`config.mk`:
```
export PLATFORM = asap7
export DESIGN_NAME = mod_74x161_chain
export DESIGN_NICKNAME = d
export VERILOG_FILES = /design/src/rtl/mod_74xx_pkg.sv /design/src/rtl/mod_74x161_slice.sv /design/src/rtl/mod_74x161_chain.sv
export SDC_FILE = /design/constraint.sdc
export NUM_CORES = 1
export LEC_CHECK = 0
export BUFFER_PORTS_ARGS = -buffer_cell BUFx2_ASAP7_75t_R
export CAP_MARGIN = 30
export CORE_UTILIZATION = 34
export CORNER = BC
export CTS_CLUSTER_DIAMETER = 40
export DETAILED_ROUTE_END_ITERATION = 10
export PLACE_DENSITY_LB_ADDON = 0.08
export SYNTH_ARGS = -nofsm -noshare
export SYNTH_HDL_FRONTEND = slang
export SYNTH_HIERARCHICAL = 1
export SYNTH_MINIMUM_KEEP_SIZE = 0
export SYNTH_SLANG_ARGS = --single-unit
```
`constraint.sdc`:
```
# times in ps, capacitances in fF
create_clock -name CLK -period 260 [get_ports CLK]
set_clock_uncertainty 10 [all_clocks]
set_input_delay 13 -clock CLK [delete_from_list [all_inputs] [get_ports CLK]]
set_output_delay 13 -clock CLK [all_outputs]
set_load 5 [all_outputs]
```
`src/rtl/mod_74xx_pkg.sv`:
```
// mod_74xx_pkg
// Shared constants for the 74xx-style counter slices and their chains.
//   SLICE_W    : width of one counter slice
//   SLICE_MAX  : terminal count of one slice (drives the slice ripple carry)
//   cnt_mode_e : what a slice does at a rising clock edge
package mod_74xx_pkg;

  localparam int unsigned    SLICE_W   = 4;
  localparam logic [3:0]     SLICE_MAX = 4'hF;

  typedef enum logic [1:0] {
    MODE_CLR   = 2'd0,
    MODE_LOAD  = 2'd1,
    MODE_COUNT = 2'd2,
    MODE_HOLD  = 2'd3
  } cnt_mode_e;

endpackage

```
`src/rtl/mod_74x161_slice.sv`:
```
// mod_74x161_slice
// One 4-bit synchronous binary counter slice in the style of a 74x161.
// Optional macro MOD_74X161_SYNC_CLR_EN adds a synchronous clear (74x163 variant).
// Ports:
//   CLK     rising-edge clock
//   CLR_N   asynchronous active-low clear
//   SCLR_N  synchronous active-low clear (only with MOD_74X161_SYNC_CLR_EN)
//   LOAD_N  synchronous active-low parallel load
//   ENP     count enable P
//   ENT     count enable T (also gates RCO)
//   D       parallel load data
//   Q       counter value
//   RCO     ripple-carry out: ENT & (Q == 4'hF)
module mod_74x161_slice
  import mod_74xx_pkg::*;
(
  input  logic               CLK,
  input  logic               CLR_N,
`ifdef MOD_74X161_SYNC_CLR_EN
  input  logic               SCLR_N,
`endif
  input  logic               LOAD_N,
  input  logic               ENP,
  input  logic               ENT,
  input  logic [SLICE_W-1:0] D,
  output logic [SLICE_W-1:0] Q,
  output logic               RCO
);

  logic [SLICE_W-1:0] q_q;
  logic [SLICE_W-1:0] q_d;
  cnt_mode_e          mode;
  logic               sclr_n;

`ifdef MOD_74X161_SYNC_CLR_EN
  assign sclr_n = SCLR_N;
`else
  assign sclr_n = 1'b1;
`endif

  always_comb begin
    mode = MODE_HOLD;
    if (!sclr_n)
      mode = MODE_CLR;
    else if (!LOAD_N)
      mode = MODE_LOAD;
    else if (ENP && ENT)
      mode = MODE_COUNT;
  end

  always_comb begin
    q_d = q_q;
    case (mode)
      MODE_CLR:   q_d = '0;
      MODE_LOAD:  q_d = D;
      MODE_COUNT: q_d = q_q + 4'd1;
      default:    q_d = q_q;
    endcase
  end

  always_ff @(posedge CLK or negedge CLR_N) begin
    if (!CLR_N)
      q_q <= '0;
    else
      q_q <= q_d;
  end

  assign Q = q_q;

  // ENP deliberately does not gate the carry, as on the real part.
  assign RCO = ENT & (q_q == SLICE_MAX);

endmodule

```
`src/rtl/mod_74x161_chain.sv`:
```
// mod_74x161_chain
// SLICES cascaded 4-bit counter slices, RCO of slice k feeding ENT of slice k+1,
// forming a 4*SLICES-bit synchronous counter. SLICES legal range is 1..8.
// Optional macro MOD_74X161_SYNC_CLR_EN adds the SCLR_N synchronous clear.
// Ports:
//   CLK     rising-edge clock
//   CLR_N   asynchronous active-low clear (all slices)
//   SCLR_N  synchronous active-low clear (only with MOD_74X161_SYNC_CLR_EN)
//   LOAD_N  synchronous active-low parallel load (all slices, same edge)
//   ENP     count enable P, common to all slices
//   ENT     count enable T, slice 0 only
//   D       parallel load data, D[3:0] = slice 0
//   Q       counter value, Q[3:0] = slice 0
//   RCO     ripple-carry out of the most significant slice
module mod_74x161_chain
  import mod_74xx_pkg::*;
#(
  parameter int unsigned SLICES = 2
) (
  input  logic                      CLK,
  input  logic                      CLR_N,
`ifdef MOD_74X161_SYNC_CLR_EN
  input  logic                      SCLR_N,
`endif
  input  logic                      LOAD_N,
  input  logic                      ENP,
  input  logic                      ENT,
  input  logic [SLICE_W*SLICES-1:0] D,
  output logic [SLICE_W*SLICES-1:0] Q,
  output logic                      RCO
);

  // ent_chain[k] is the ENT seen by slice k; the last entry is the top carry.
  logic [SLICES:0] ent_chain;

  assign ent_chain[0] = ENT;

  for (genvar k = 0; k < SLICES; k++) begin : g_slice
    mod_74x161_slice u_slice (
      .CLK    (CLK),
      .CLR_N  (CLR_N),
`ifdef MOD_74X161_SYNC_CLR_EN
      .SCLR_N (SCLR_N),
`endif
      .LOAD_N (LOAD_N),
      .ENP    (ENP),
      .ENT    (ent_chain[k]),
      .D      (D[k*SLICE_W +: SLICE_W]),
      .Q      (Q[k*SLICE_W +: SLICE_W]),
      .RCO    (ent_chain[k+1])
    );
  end

  assign RCO = ent_chain[SLICES];

endmodule

```
After elaboration in Yosys (flattened, before gate mapping)
Cells that the tools add are included.
{"block": "word_totals", "ff_bits": 8, "output_inout_bits": 9, "elab_cells": 24}
{"block": "op_classes", "n_mux": 6, "reduce_logical": 6, "addsub": 2, "eq_ne": 6, "bitwise_logic": 2}
{"operator": "case mux 4 bit (3 select lines)", "n": 2}
{"operator": "adder 4 x 1 -> 4 bit, second input constant", "n": 2}
{"operator": "equality test 4 bit, second input constant", "n": 2}
{"operator": "nonzero test 3 bit", "n": 2}
{"operator": "equality test 2 x 1 -> 1 bit, second input constant", "n": 2}
{"operator": "equality test 2 bit, second input constant", "n": 2}
{"operator": "zero test 2 bit", "n": 2}
{"operator": "two-way mux 2 bit", "n": 2}
{"operator": "bitwise AND 1 bit", "n": 2}
{"operator": "logical AND 1 bit", "n": 2}
{"operator": "two-way mux 1 bit", "n": 2}

Longest topological paths before layout
Gate-level depths: netlist of run 1.
{"block": "depth", "ltp_word": 7, "ltp_mapped": 6, "mapped_depth_nobuf": 6}

Hierarchy
Netlist of run 1, hierarchy kept.
{"mod": "mod_74x161_slice", "cells_per_inst": 31, "seq_area_each_um2": 1.516, "area_each_um2": 3.951, "instances": 2}

Worst setup path before layout of run 1
OpenSTA, ideal clock, no wires.
{"block": "synth_path", "kind": "reg-to-reg", "from": "register g_slice[0].u_slice.q_q[0]", "to": "register g_slice[1].u_slice.q_q[2]", "required_time_ps": 235.2, "slack_ps": 59.3, "path_stages_with_launch": 7, "setup_time_ps": 14.8, "period_less_slack_ps": 200.7, "arrival_time_ps": 175.9, "cell_sequence": "DFFASRHQNx1 OR3x1 OR3x1 INVx1 AND2x2 AND5x1 AO221x2"}
{"block": "synth_between", "elab_chain_len": 7, "elab_cells_between_ends": 10, "classes_between": "3 x eq/ne; 3 x mux; 1 x bitwise; 3 x reduce/logical"}
{"item": "start: declaration", "line_no": "mod_74x161_slice.sv:30", "source": "logic [SLICE_W-1:0] q_q;"}
{"item": "start signal: assignment", "line_no": "mod_74x161_slice.sv:65", "source": "q_q <= q_d;"}
{"item": "equality test 4 bit *", "line_no": "mod_74x161_slice.sv:71", "source": "assign RCO = ENT & (q_q == SLICE_MAX);"}
{"item": "bitwise AND 1 bit *", "line_no": "mod_74x161_slice.sv:71"}
{"item": "named net ent_chain[1]", "line_no": "mod_74x161_chain.sv:34", "source": "logic [SLICES:0] ent_chain;"}
{"item": "logical AND 1 bit *", "line_no": "mod_74x161_slice.sv:47", "source": "else if (ENP && ENT)"}
{"item": "two-way mux 1 bit *", "line_no": "mod_74x161_slice.sv:47"}
{"item": "two-way mux 2 bit *", "line_no": "mod_74x161_slice.sv:45", "source": "else if (!LOAD_N)"}
{"item": "equality test 2 bit (tied with other cells)", "line_no": "mod_74x161_slice.sv:53", "source": "case (mode)"}
{"item": "case mux 4 bit (3 select lines) / nonzero test 3 bit (equally long branches)"}
{"item": "end signal: assignment", "line_no": "mod_74x161_slice.sv:65"}
{"item": "end: declaration", "line_no": "mod_74x161_slice.sv:30"}
Mark *: on every way through the listed nets, which the timed path passes. The rest lies on a longest branch.
A chain may end at the register's enable or synchronous reset.

Final worst setup path of run 1
{"block": "layout_path", "from": "register g_slice[0].u_slice.q_q[0]", "to": "output port RCO"}
{"block": "layout_between", "elab_chain_len": 3}
{"item": "equality test 4 bit", "line_no": "mod_74x161_slice.sv:71"}
{"item": "bitwise AND 1 bit", "line_no": "mod_74x161_slice.sv:71"}
{"item": "named net ent_chain[1]", "line_no": "mod_74x161_chain.sv:34"}
{"item": "bitwise AND 1 bit", "line_no": "mod_74x161_slice.sv:71"}
{"item": "end: declaration", "line_no": "mod_74x161_chain.sv:30", "source": "output logic RCO"}
The timed path passes the listed nets, and every way through them passes these cells.

==> results of run 1 <==
[repair_timing]
action	in CTS	in global routing
hold endpoints to repair	14	0
resized for setup	0	0
hold buffers	9	0
[layer usage]
metal / routed length [µm] / share of wire / vias up
M6: 0 / 0 / 0
M7: 0 / 0 / -
M3: 68 / 0.42 / 29
M4: 15 / 0.093 / 17
M1: - / - / 278
M5: 11 / 0.068 / 0
M2: 66 / 0.41 / 339
[power by group]
part	total, mW	switching, mW	internal [mW]	leakage, nW
logic	0.0448	0.0231	0.0217	4.53
clock network	0.0318	0.0163	0.0155	0.130
registers	0.0487	0.00644	0.0423	0.928
[placed cells by master, fill, tap and decap left out, types with 4 or more instances in the layout]
| master | Yosys | layout |
|---|---|---|
| AND2x2 | 10 | 10 |
| BUFx2 | 0 | 33 |
| DFFASRHQNx1 | 8 | 8 |
| INVx1 | 10 | 10 |
| INVx2 | 4 | 4 |
| OR3x1 | 10 | 10 |
| TIEHIx1 | 2 | 8 |
[per-stage QoR]
step	cell area, µm²	power, mW
after floorplan	8.165	0.07729
after global routing	11.56	0.1293
final	11.56	0.1253
after CTS	11.56	0.1258
after global placement	10.69	0.09142
after detailed placement	10.69	0.09134
[critical path, stage by stage, from the launching register on]
cell	delay [ps]
DFFASRHQNx1	54
OR3x1	31
OR3x1	22
INVx1	11
INVx1	7
OR3x1	21
INVx1	6
BUFx2	19
[area by class of cell]
cell class | count | area (µm²)
multi-input combinational | 38 | 4.112
tie | 8 | 0.3499
timing repair buffer | 30 | 2.187
fill | 149 | 10.25
inverter | 14 | 0.6707
sequential | 8 | 3.033
tap | 34 | 0.9914
clock buffer | 3 | 0.2187
[worst max-delay path by stage]
stage	to	slack, ps
floorplan	g_slice[1].u_slice/Q[2]$_DFFE_PN0P_	59
global placement	g_slice[1].u_slice/Q[2]$_DFFE_PN0P_	56
detailed placement	g_slice[1].u_slice/Q[2]$_DFFE_PN0P_	54
CTS	RCO	36
global route	RCO	31
finish	RCO	37
[cell families (layout without fill, tap and decap cells)]
group / count (synthesis) / after routing
simple gates: 26 / 26
other cells: 2 / 8
xor+xnor: 2 / 2
compound gates: 10 / 10
flops: 8 / 8
buf+inv: 14 / 47
==> results.json, run 1 <==
{
  "grt_max_degree": 15,
  "drtPass1Iterations": 4,
  "clk_latency_ps": 28,
  "worst_pin_slew_ps": 39.62,
  "routedWlPerCell_um": 1.200,
  "post-synth-top-area-cell": "DFFASRHQNx1",
  "slew_headroom": 0.8762,
  "r2r_cells": 6,
  "die_area_um2": 46.53,
  "synthTopCellsByCount": "10 x AND2x2, 10 x INVx1, 10 x OR3x1",
  "grt_util_all_layers": 0.04681,
  "synth_top_flop_cell": "DFFASRHQNx1",
  "fin_util": 0.5301,
  "antenna_cells": 0,
  "fin_nets": 116,
  "fin_hold_ws_ps": 1.263,
  "cts_buffer_depth": 2,
  "clk_pin_slew_ps": 12,
  "grt_pass1_wl_um": 262,
  "synth-seq-area-share": 0.3838,
  "synth.top_cell.area_share": 0.3838,
  "cellPowerDensity_nw_per_um2": 10840,
  "root_buffer": "BUFx2",
  "grt_pass1_vias": 680,
  "vias": 663,
  "first_iter_violations": 3,
  "grt_busiest_layer": "M2",
  "tns_ps": 0,
  "vias_per_cell": 4.911,
  "timing.rr.end": "g_slice[1].u_slice/Q[2]$_DFFE_PN0P_",
  "rows": 17,
  "cts_setup_buffers": 0,
  "dp_hpwl_um": 125.7,
  "synth_fa_ha_area_frac": 0,
  "ys_ff_latch": 8,
  "tritoncts": "done",
  "synthesis.instances": 62,
  "status": "complete, no violations",
  "die_h_um": 6.821,
  "setup_violations": 0,
  "cap_violations": 0,
  "ios": 22,
  "synth_comb_area_leader": "simple AND/OR/NAND/NOR gates",
  "wl_um": 162,
  "post-route-drc-count": 0,
  "place_ws_ps": 54.21,
  "fin_crit_ps": 223.5,
  "grt-ovfl-total": 0,
  "die_w_um": 6.821,
  "setup_ws_ps": 36.54,
  "power_leakage_nw": 5.589,
  "startpoint_type": "flip-flop",
  "ys_types": 15,
  "cts_sinks": 8,
  "min_to": "g_slice[0].u_slice/Q[3]$_DFFE_PN0P_",
  "synth_warnings": 34,
  "core_area_um2": 21.81,
  "io_buffers": 21,
  "crit_path_end_kind": "output port",
  "m2_usage": 0.1019,
  "hold_path_startpoint": "LOAD_N",
  "largest_register_ffs": 8,
  "reg2reg_from": "g_slice[0].u_slice/Q[0]$_DFFE_PN0P_",
  "synth-xor-area-share": 0.04059,
  "crit_start": "g_slice[0].u_slice/Q[0]$_DFFE_PN0P_",
  "initial_core_util": 0.3623,
  "yosys.area_share.simple": 0.2989,
  "use_m4": 0.02574,
  "place_congestion": 0.4739,
  "layout-area-overhead-vs-synth_pct": 46.32,
  "worstSetupPathType": "flip-flop to output port",
  "reg2reg_slack_ps": 51,
  "slew_violations": 0,
  "hold_path.class": "input pin to flip-flop",
  "synth_compound_area_frac": 0.1808,
  "worst_ep_arrival_time_ps": 200,
  "yosys-top-cells-area": "DFFASRHQNx1 38%, AND2x2 11%, OR3x1 11%, AO31x2 5.9%, INVx1 5.5%",
  "rsz0062_at_grt": "no",
  "fmax_ghz": 4.475,
  "cts_buffers": 3,
  "async_reset_ff_frac": 1.000,
  "m3_usage": 0.08000,
  "worstHoldPathCells": 2,
  "cp_max_fo": 5,
  "final_cells": 135,
  "finalHoldViolCount": 0,
  "dp_cells": 123,
  "drive_gt1_frac": 0.5446,
  "syn_area_per_cell_um2": 0.1275,
  "fin_crit_sh": 0.8595,
  "syn-cell-area_um2": 7.902,
  "antenna_left": 0,
  "vdd_drop_max_mv": 2.831,
  "worstPathRequired_ps": 237,
  "cts_max_level": 1
}
Power figures use the tool's default switching activity.
==> run 2, diff against run 1 <==
--- a/config.mk
+++ b/config.mk
@@ -12,6 +12,8 @@
 export CTS_CLUSTER_DIAMETER = 40
 export DETAILED_ROUTE_END_ITERATION = 10
 export PLACE_DENSITY_LB_ADDON = 0.08
+export RECOVER_POWER = 50
+export SKIP_CTS_REPAIR_TIMING = 1
 export SYNTH_ARGS = -nofsm -noshare
 export SYNTH_HDL_FRONTEND = slang
 export SYNTH_HIERARCHICAL = 1
==> run 2 against run 1 <==
  * Worst setup slack hardly changed
  * Wire length unchanged
  * Via count unchanged
  * Final cell count did not move
  * Maximum frequency barely moved
  * Clock power is essentially flat
  * Sequential share of layout area is the same
  * Register-to-register slack barely moved
  * Combinational power barely moved
  * Core utilization is the same
  * Critical path type unchanged
  * Critical endpoint unchanged
==> results.json, run 2 (synthesized netlist as in run 1, its figures left out) <==
{
  "grt-ovfl-total": 0,
  "antenna_left": 0,
  "crit_chain": "OR3x1 -> OR3x1 -> INVx1 -> INVx1 -> OR3x1 -> INVx1 -> BUFx2",
  "ios": 22,
  "antenna_cells": 0,
  "critPathBufInv": 4,
  "largest_register_ffs": 8,
  "worstPathRequired_ps": 237,
  "worst_ep_arrival_time_ps": 200,
  "cts_buffers": 3,
  "setup_ws_ps": 36.54,
  "grt_pass1_vias": 648,
  "fin_util": 0.5301,
  "setup_violations": 0,
  "vias": 663,
  "fin_crit_sh": 0.8595,
  "drtPass1Iterations": 4,
  "clk_pin_slew_ps": 12,
  "cp_max_fo": 5,
  "critPathMaxStageDelay_ps": 54,
  "cts_max_level": 1,
  "worst-path-stages": 7,
  "layout_common_cells": "33 x BUFx2, 10 x INVx1, 10 x OR3x1, 10 x AND2x2",
  "rows": 17,
  "cellPowerDensity_nw_per_um2": 10840,
  "die_area_um2": 46.53,
  "final_cells": 135,
  "initial_core_util": 0.3623,
  "crit_path_end_kind": "output port",
  "fin_nets": 116,
  "slew_headroom": 0.8762,
  "dp_hpwl_um": 125.7,
  "mostFrequentLayoutCell": "BUFx2",
  "power_leakage_nw": 5.589,
  "die_w_um": 6.821,
  "cts_buffer_depth": 2,
  "slowest_stage": "DFFASRHQNx1",
  "grt_pass1_wl_um": 256,
  "tns_ps": 0,
  "worstHoldPathCells": 2,
  "worst_pin_slew_ps": 39.62,
  "cts_sinks": 8,
  "rsz0062_at_grt": "no",
  "status": "complete, no violations",
  "hold_path.class": "input pin to flip-flop",
  "wl_um": 162,
  "drive_gt1_frac": 0.5446,
  "cap_violations": 0,
  "path_delay_family": "simple AND/OR/NAND/NOR gates",
  "fmax_ghz": 4.475,
  "vdd_drop_max_mv": 2.831,
  "io_buffers": 21,
  "slew_violations": 0,
  "r2r_cells": 6,
  "core_area_um2": 21.81,
  "dp_cells": 123,
  "fin_crit_ps": 223.5,
  "place_congestion": 0.4739,
  "finalHoldViolCount": 0,
  "startpoint_type": "flip-flop",
  "vias_per_cell": 4.911,
  "die_h_um": 6.821,
  "clk_latency_ps": 28,
  "post-route-drc-count": 0,
  "routedWlPerCell_um": 1.200,
  "first_iter_violations": 3,
  "grt_util_all_layers": 0.04598,
  "place_ws_ps": 54.21,
  "tritoncts": "done",
  "root_buffer": "BUFx2",
  "fin_hold_ws_ps": 1.263,
  "grt_max_degree": 15,
  "worstSetupPathType": "flip-flop to output port",
  "layout-area-overhead-vs-synth_pct": 46.32
}
run 2: layout make-up:
type	instances	area (µm²)
fill	149	10.25
multi-input combinational	38	4.112
sequential	8	3.033
timing repair buffer	30	2.187
tap	34	0.9914
inverter	14	0.6707
tie	8	0.3499
clock buffer	3	0.2187
run 2: where the power goes:
part | switching (mW) | total, mW | internal [mW]
registers | 0.00644 | 0.0487 | 0.0423
clock network | 0.0163 | 0.0318 | 0.0155
logic | 0.0231 | 0.0448 | 0.0217
run 2: routing by layer:
| layer | global-route usage | routed length (µm) |
|---|---|---|
| M3 | 0.07709 | 68 |
| M4 | 0.02383 | 15 |
| M6 | 0 | 0 |
| M2 | 0.1028 | 66 |
| M5 | 0.02634 | 11 |
| M7 | 0 | 0 |
run 2: final timing paths:
kind                                                startpoint                             endpoint  slack [ps]
max                        g_slice[0].u_slice/Q[0]$_DFFE_PN0P_                                  RCO          37
min                                                     LOAD_N  g_slice[0].u_slice/Q[3]$_DFFE_PN0P_           1
max reg2reg                g_slice[0].u_slice/Q[0]$_DFFE_PN0P_  g_slice[1].u_slice/Q[2]$_DFFE_PN0P_          51
min reg2reg                g_slice[1].u_slice/Q[3]$_DFFE_PN0P_  g_slice[1].u_slice/Q[3]$_DFFE_PN0P_          48
max in group asynchronous                                CLR_N  g_slice[1].u_slice/Q[0]$_DFFE_PN0P_         222
min in group asynchronous                                CLR_N  g_slice[0].u_slice/Q[2]$_DFFE_PN0P_           6
run 2: stage by stage:
step                total power [mW]  instance area, µm²
finish                        0.1253               11.56
global route                  0.1293               11.56
CTS                           0.1229               10.91
detailed placement           0.09134               10.69
global placement             0.09142               10.69
floorplan                    0.07729               8.165
==> run 3, diff against run 2 <==
--- a/config.mk
+++ b/config.mk
@@ -11,6 +11,7 @@
 export CORNER = BC
 export CTS_CLUSTER_DIAMETER = 40
 export DETAILED_ROUTE_END_ITERATION = 10
+export MAX_ROUTING_LAYER = M5
 export PLACE_DENSITY_LB_ADDON = 0.08
 export RECOVER_POWER = 50
 export SKIP_CTS_REPAIR_TIMING = 1
==> run 3 against run 2 <==
  * Critical path depth unchanged
  * Die area unchanged
  * Via count increased by 1.8%
  * Register-to-register slack about the same
  * Sequential power about the same
  * Non-clock buffer count unchanged
  * Critical path type unchanged
  * Maximum frequency increased by 0.93%
  * Count of clock-buffer cells in the layout unchanged
  * Worst setup slack improved by 2.1 ps
  * First-iteration DRC count increased by 33%
  * Clock power decreased by 2%
  * Flip-flop and latch count unchanged
==> results.json, run 3 (synthesized netlist as in run 1, its figures left out) <==
{
  "vdd_drop_max_mv": 2.829,
  "first_iter_violations": 4,
  "power.internal_mw": 0.07941,
  "cts_max_level": 1,
  "fin_util": 0.5301,
  "seq_area_um2": 3.033,
  "die_area_um2": 46.53,
  "post-route-drc-count": 0,
  "drive_gt1_frac": 0.5446,
  "root_buffer": "BUFx2",
  "clk_pin_slew_ps": 12,
  "power_leakage_nw": 5.589,
  "finalHoldViolCount": 0,
  "cts_buffer_depth": 2,
  "critPathBufInv": 4,
  "reg2reg_slack_ps": 52,
  "routedWlPerCell_um": 1.170,
  "p_clk_frac": 0.250,
  "seqPwrFrac": 0.391,
  "tns_ps": 0,
  "hold_path.class": "input pin to flip-flop",
  "vias": 675,
  "antenna_left": 0,
  "worst_ep_arrival_time_ps": 198,
  "ios": 22,
  "drtPass1Iterations": 4,
  "reg2reg_from": "g_slice[0].u_slice/Q[0]$_DFFE_PN0P_",
  "core_area_um2": 21.81,
  "antenna_cells": 0,
  "critPathMaxStageDelay_ps": 54,
  "slew_headroom": 0.8763,
  "grt_max_degree": 15,
  "grt_pass1_wl_um": 255,
  "io_buffers": 21,
  "crit_chain": "OR3x1 -> OR3x1 -> INVx1 -> INVx1 -> OR3x1 -> INVx1 -> BUFx2",
  "fin_crit_ps": 221.4,
  "n_fill_cell": 140,
  "initial_core_util": 0.3623,
  "crit_path_end_kind": "output port",
  "vias_per_cell": 5.000,
  "cts_sinks": 8,
  "timing.rr.end": "g_slice[1].u_slice/Q[2]$_DFFE_PN0P_",
  "path_delay_family": "simple AND/OR/NAND/NOR gates",
  "mostFrequentLayoutCell": "BUFx2",
  "power_mw": 0.1244,
  "cellPowerDensity_nw_per_um2": 10760,
  "min_to": "g_slice[0].u_slice/Q[3]$_DFFE_PN0P_",
  "cts_buffers": 3,
  "startpoint_type": "flip-flop",
  "wl_um": 158,
  "hold_path_startpoint": "LOAD_N",
  "place_congestion": 0.5144,
  "layout_common_cells": "33 x BUFx2, 10 x INVx1, 10 x OR3x1, 10 x AND2x2",
  "largest_register_ffs": 8,
  "r2r_cells": 6,
  "slowest_stage": "DFFASRHQNx1",
  "grt-ovfl-total": 0,
  "setup_ws_ps": 38.59,
  "fmax_ghz": 4.517,
  "p_sw_frac": 0.3617,
  "cap_violations": 0,
  "grt_util_all_layers": 0.05875,
  "dp_hpwl_um": 125.1,
  "rsz0062_at_grt": "no",
  "multiInputGateArea_um2": 4.112,
  "grt_pass1_vias": 632,
  "cp_max_fo": 5,
  "worstHoldPathCells": 2,
  "p_switching_mw": 0.04501,
  "fin_nets": 116,
  "combPwrFrac": 0.358,
  "place_ws_ps": 54.56,
  "rows": 17,
  "fin_crit_sh": 0.8516,
  "worstSetupPathType": "flip-flop to output port",
  "status": "complete, no violations",
  "tritoncts": "done",
  "die_w_um": 6.821,
  "worst_pin_slew_ps": 39.59,
  "slew_violations": 0,
  "die_h_um": 6.821,
  "worstPathRequired_ps": 237,
  "clk_latency_ps": 27,
  "layout-area-overhead-vs-synth_pct": 46.32,
  "setup_violations": 0
}
## run 3: cell counts in the layout (fill, tap and decap cells not counted)
No cell type changed its count.
## run 3: layout make-up
class | instances | share of cell area
multi-input cells | 38 | 0.3556
flip-flops and latches | 8 | 0.2623
repair buffers | 30 | 0.1892
well taps | 34 | 0.08575
inverters | 14 | 0.05801
tie cells | 8 | 0.03026
clock buffers | 3 | 0.01892
## run 3: worst register-to-register path: stages, from the launching register on
cell	delay, ps
DFFASRHQNx1	54
OR3x1	31
OR3x1	22
INVx1	11
AND2x2	19
AND5x1	30
AO221x2	17
## run 3: worst max-delay path by stage
stage                                         from                                  end  slack [ps]  depth (start not counted)
2_1_floorplan  g_slice[0].u_slice/Q[0]$_DFFE_PN0P_  g_slice[1].u_slice/Q[2]$_DFFE_PN0P_          59                          6
3_3_place_gp   g_slice[0].u_slice/Q[0]$_DFFE_PN0P_  g_slice[1].u_slice/Q[2]$_DFFE_PN0P_          56                          6
3_5_place_dp   g_slice[0].u_slice/Q[0]$_DFFE_PN0P_  g_slice[1].u_slice/Q[2]$_DFFE_PN0P_          55                          6
4_1_cts        g_slice[0].u_slice/Q[0]$_DFFE_PN0P_                                  RCO          38                          7
5_1_grt        g_slice[0].u_slice/Q[0]$_DFFE_PN0P_                                  RCO          32                          7
6_report       g_slice[0].u_slice/Q[0]$_DFFE_PN0P_                                  RCO          39                          7
## run 3: stage by stage
stage,hold WS [ps],instances,instance area [µm²]
4_1_cts,-27.60,126,10.91
6_report,1.281,135,11.56
2_1_floorplan,-13.90,68,8.165
5_1_grt,1.755,135,11.56
3_3_place_gp,7.907,123,10.69
3_5_place_dp,7.963,123,10.69
## run 3: power by group through the flow
stage / sequential [mW] / clock, mW / combinational [mW]
global route: 0.0490 / 0.0335 / 0.0466
detailed placement: 0.0494 / 0 / 0.0419
global placement: 0.0494 / 0 / 0.0420
finish: 0.0487 / 0.0311 / 0.0446
floorplan: 0.0488 / 0 / 0.0285
CTS: 0.0487 / 0.0321 / 0.0421
## run 3: per-layer routing
layer,up-vias,GRT usage,routed length [µm]
M1,278,-,-
M6,0,-,0
M4,16,0.02288,18
M7,-,-,0
M5,0,0.02049,9
M3,37,0.07636,65
M2,344,0.1046,64
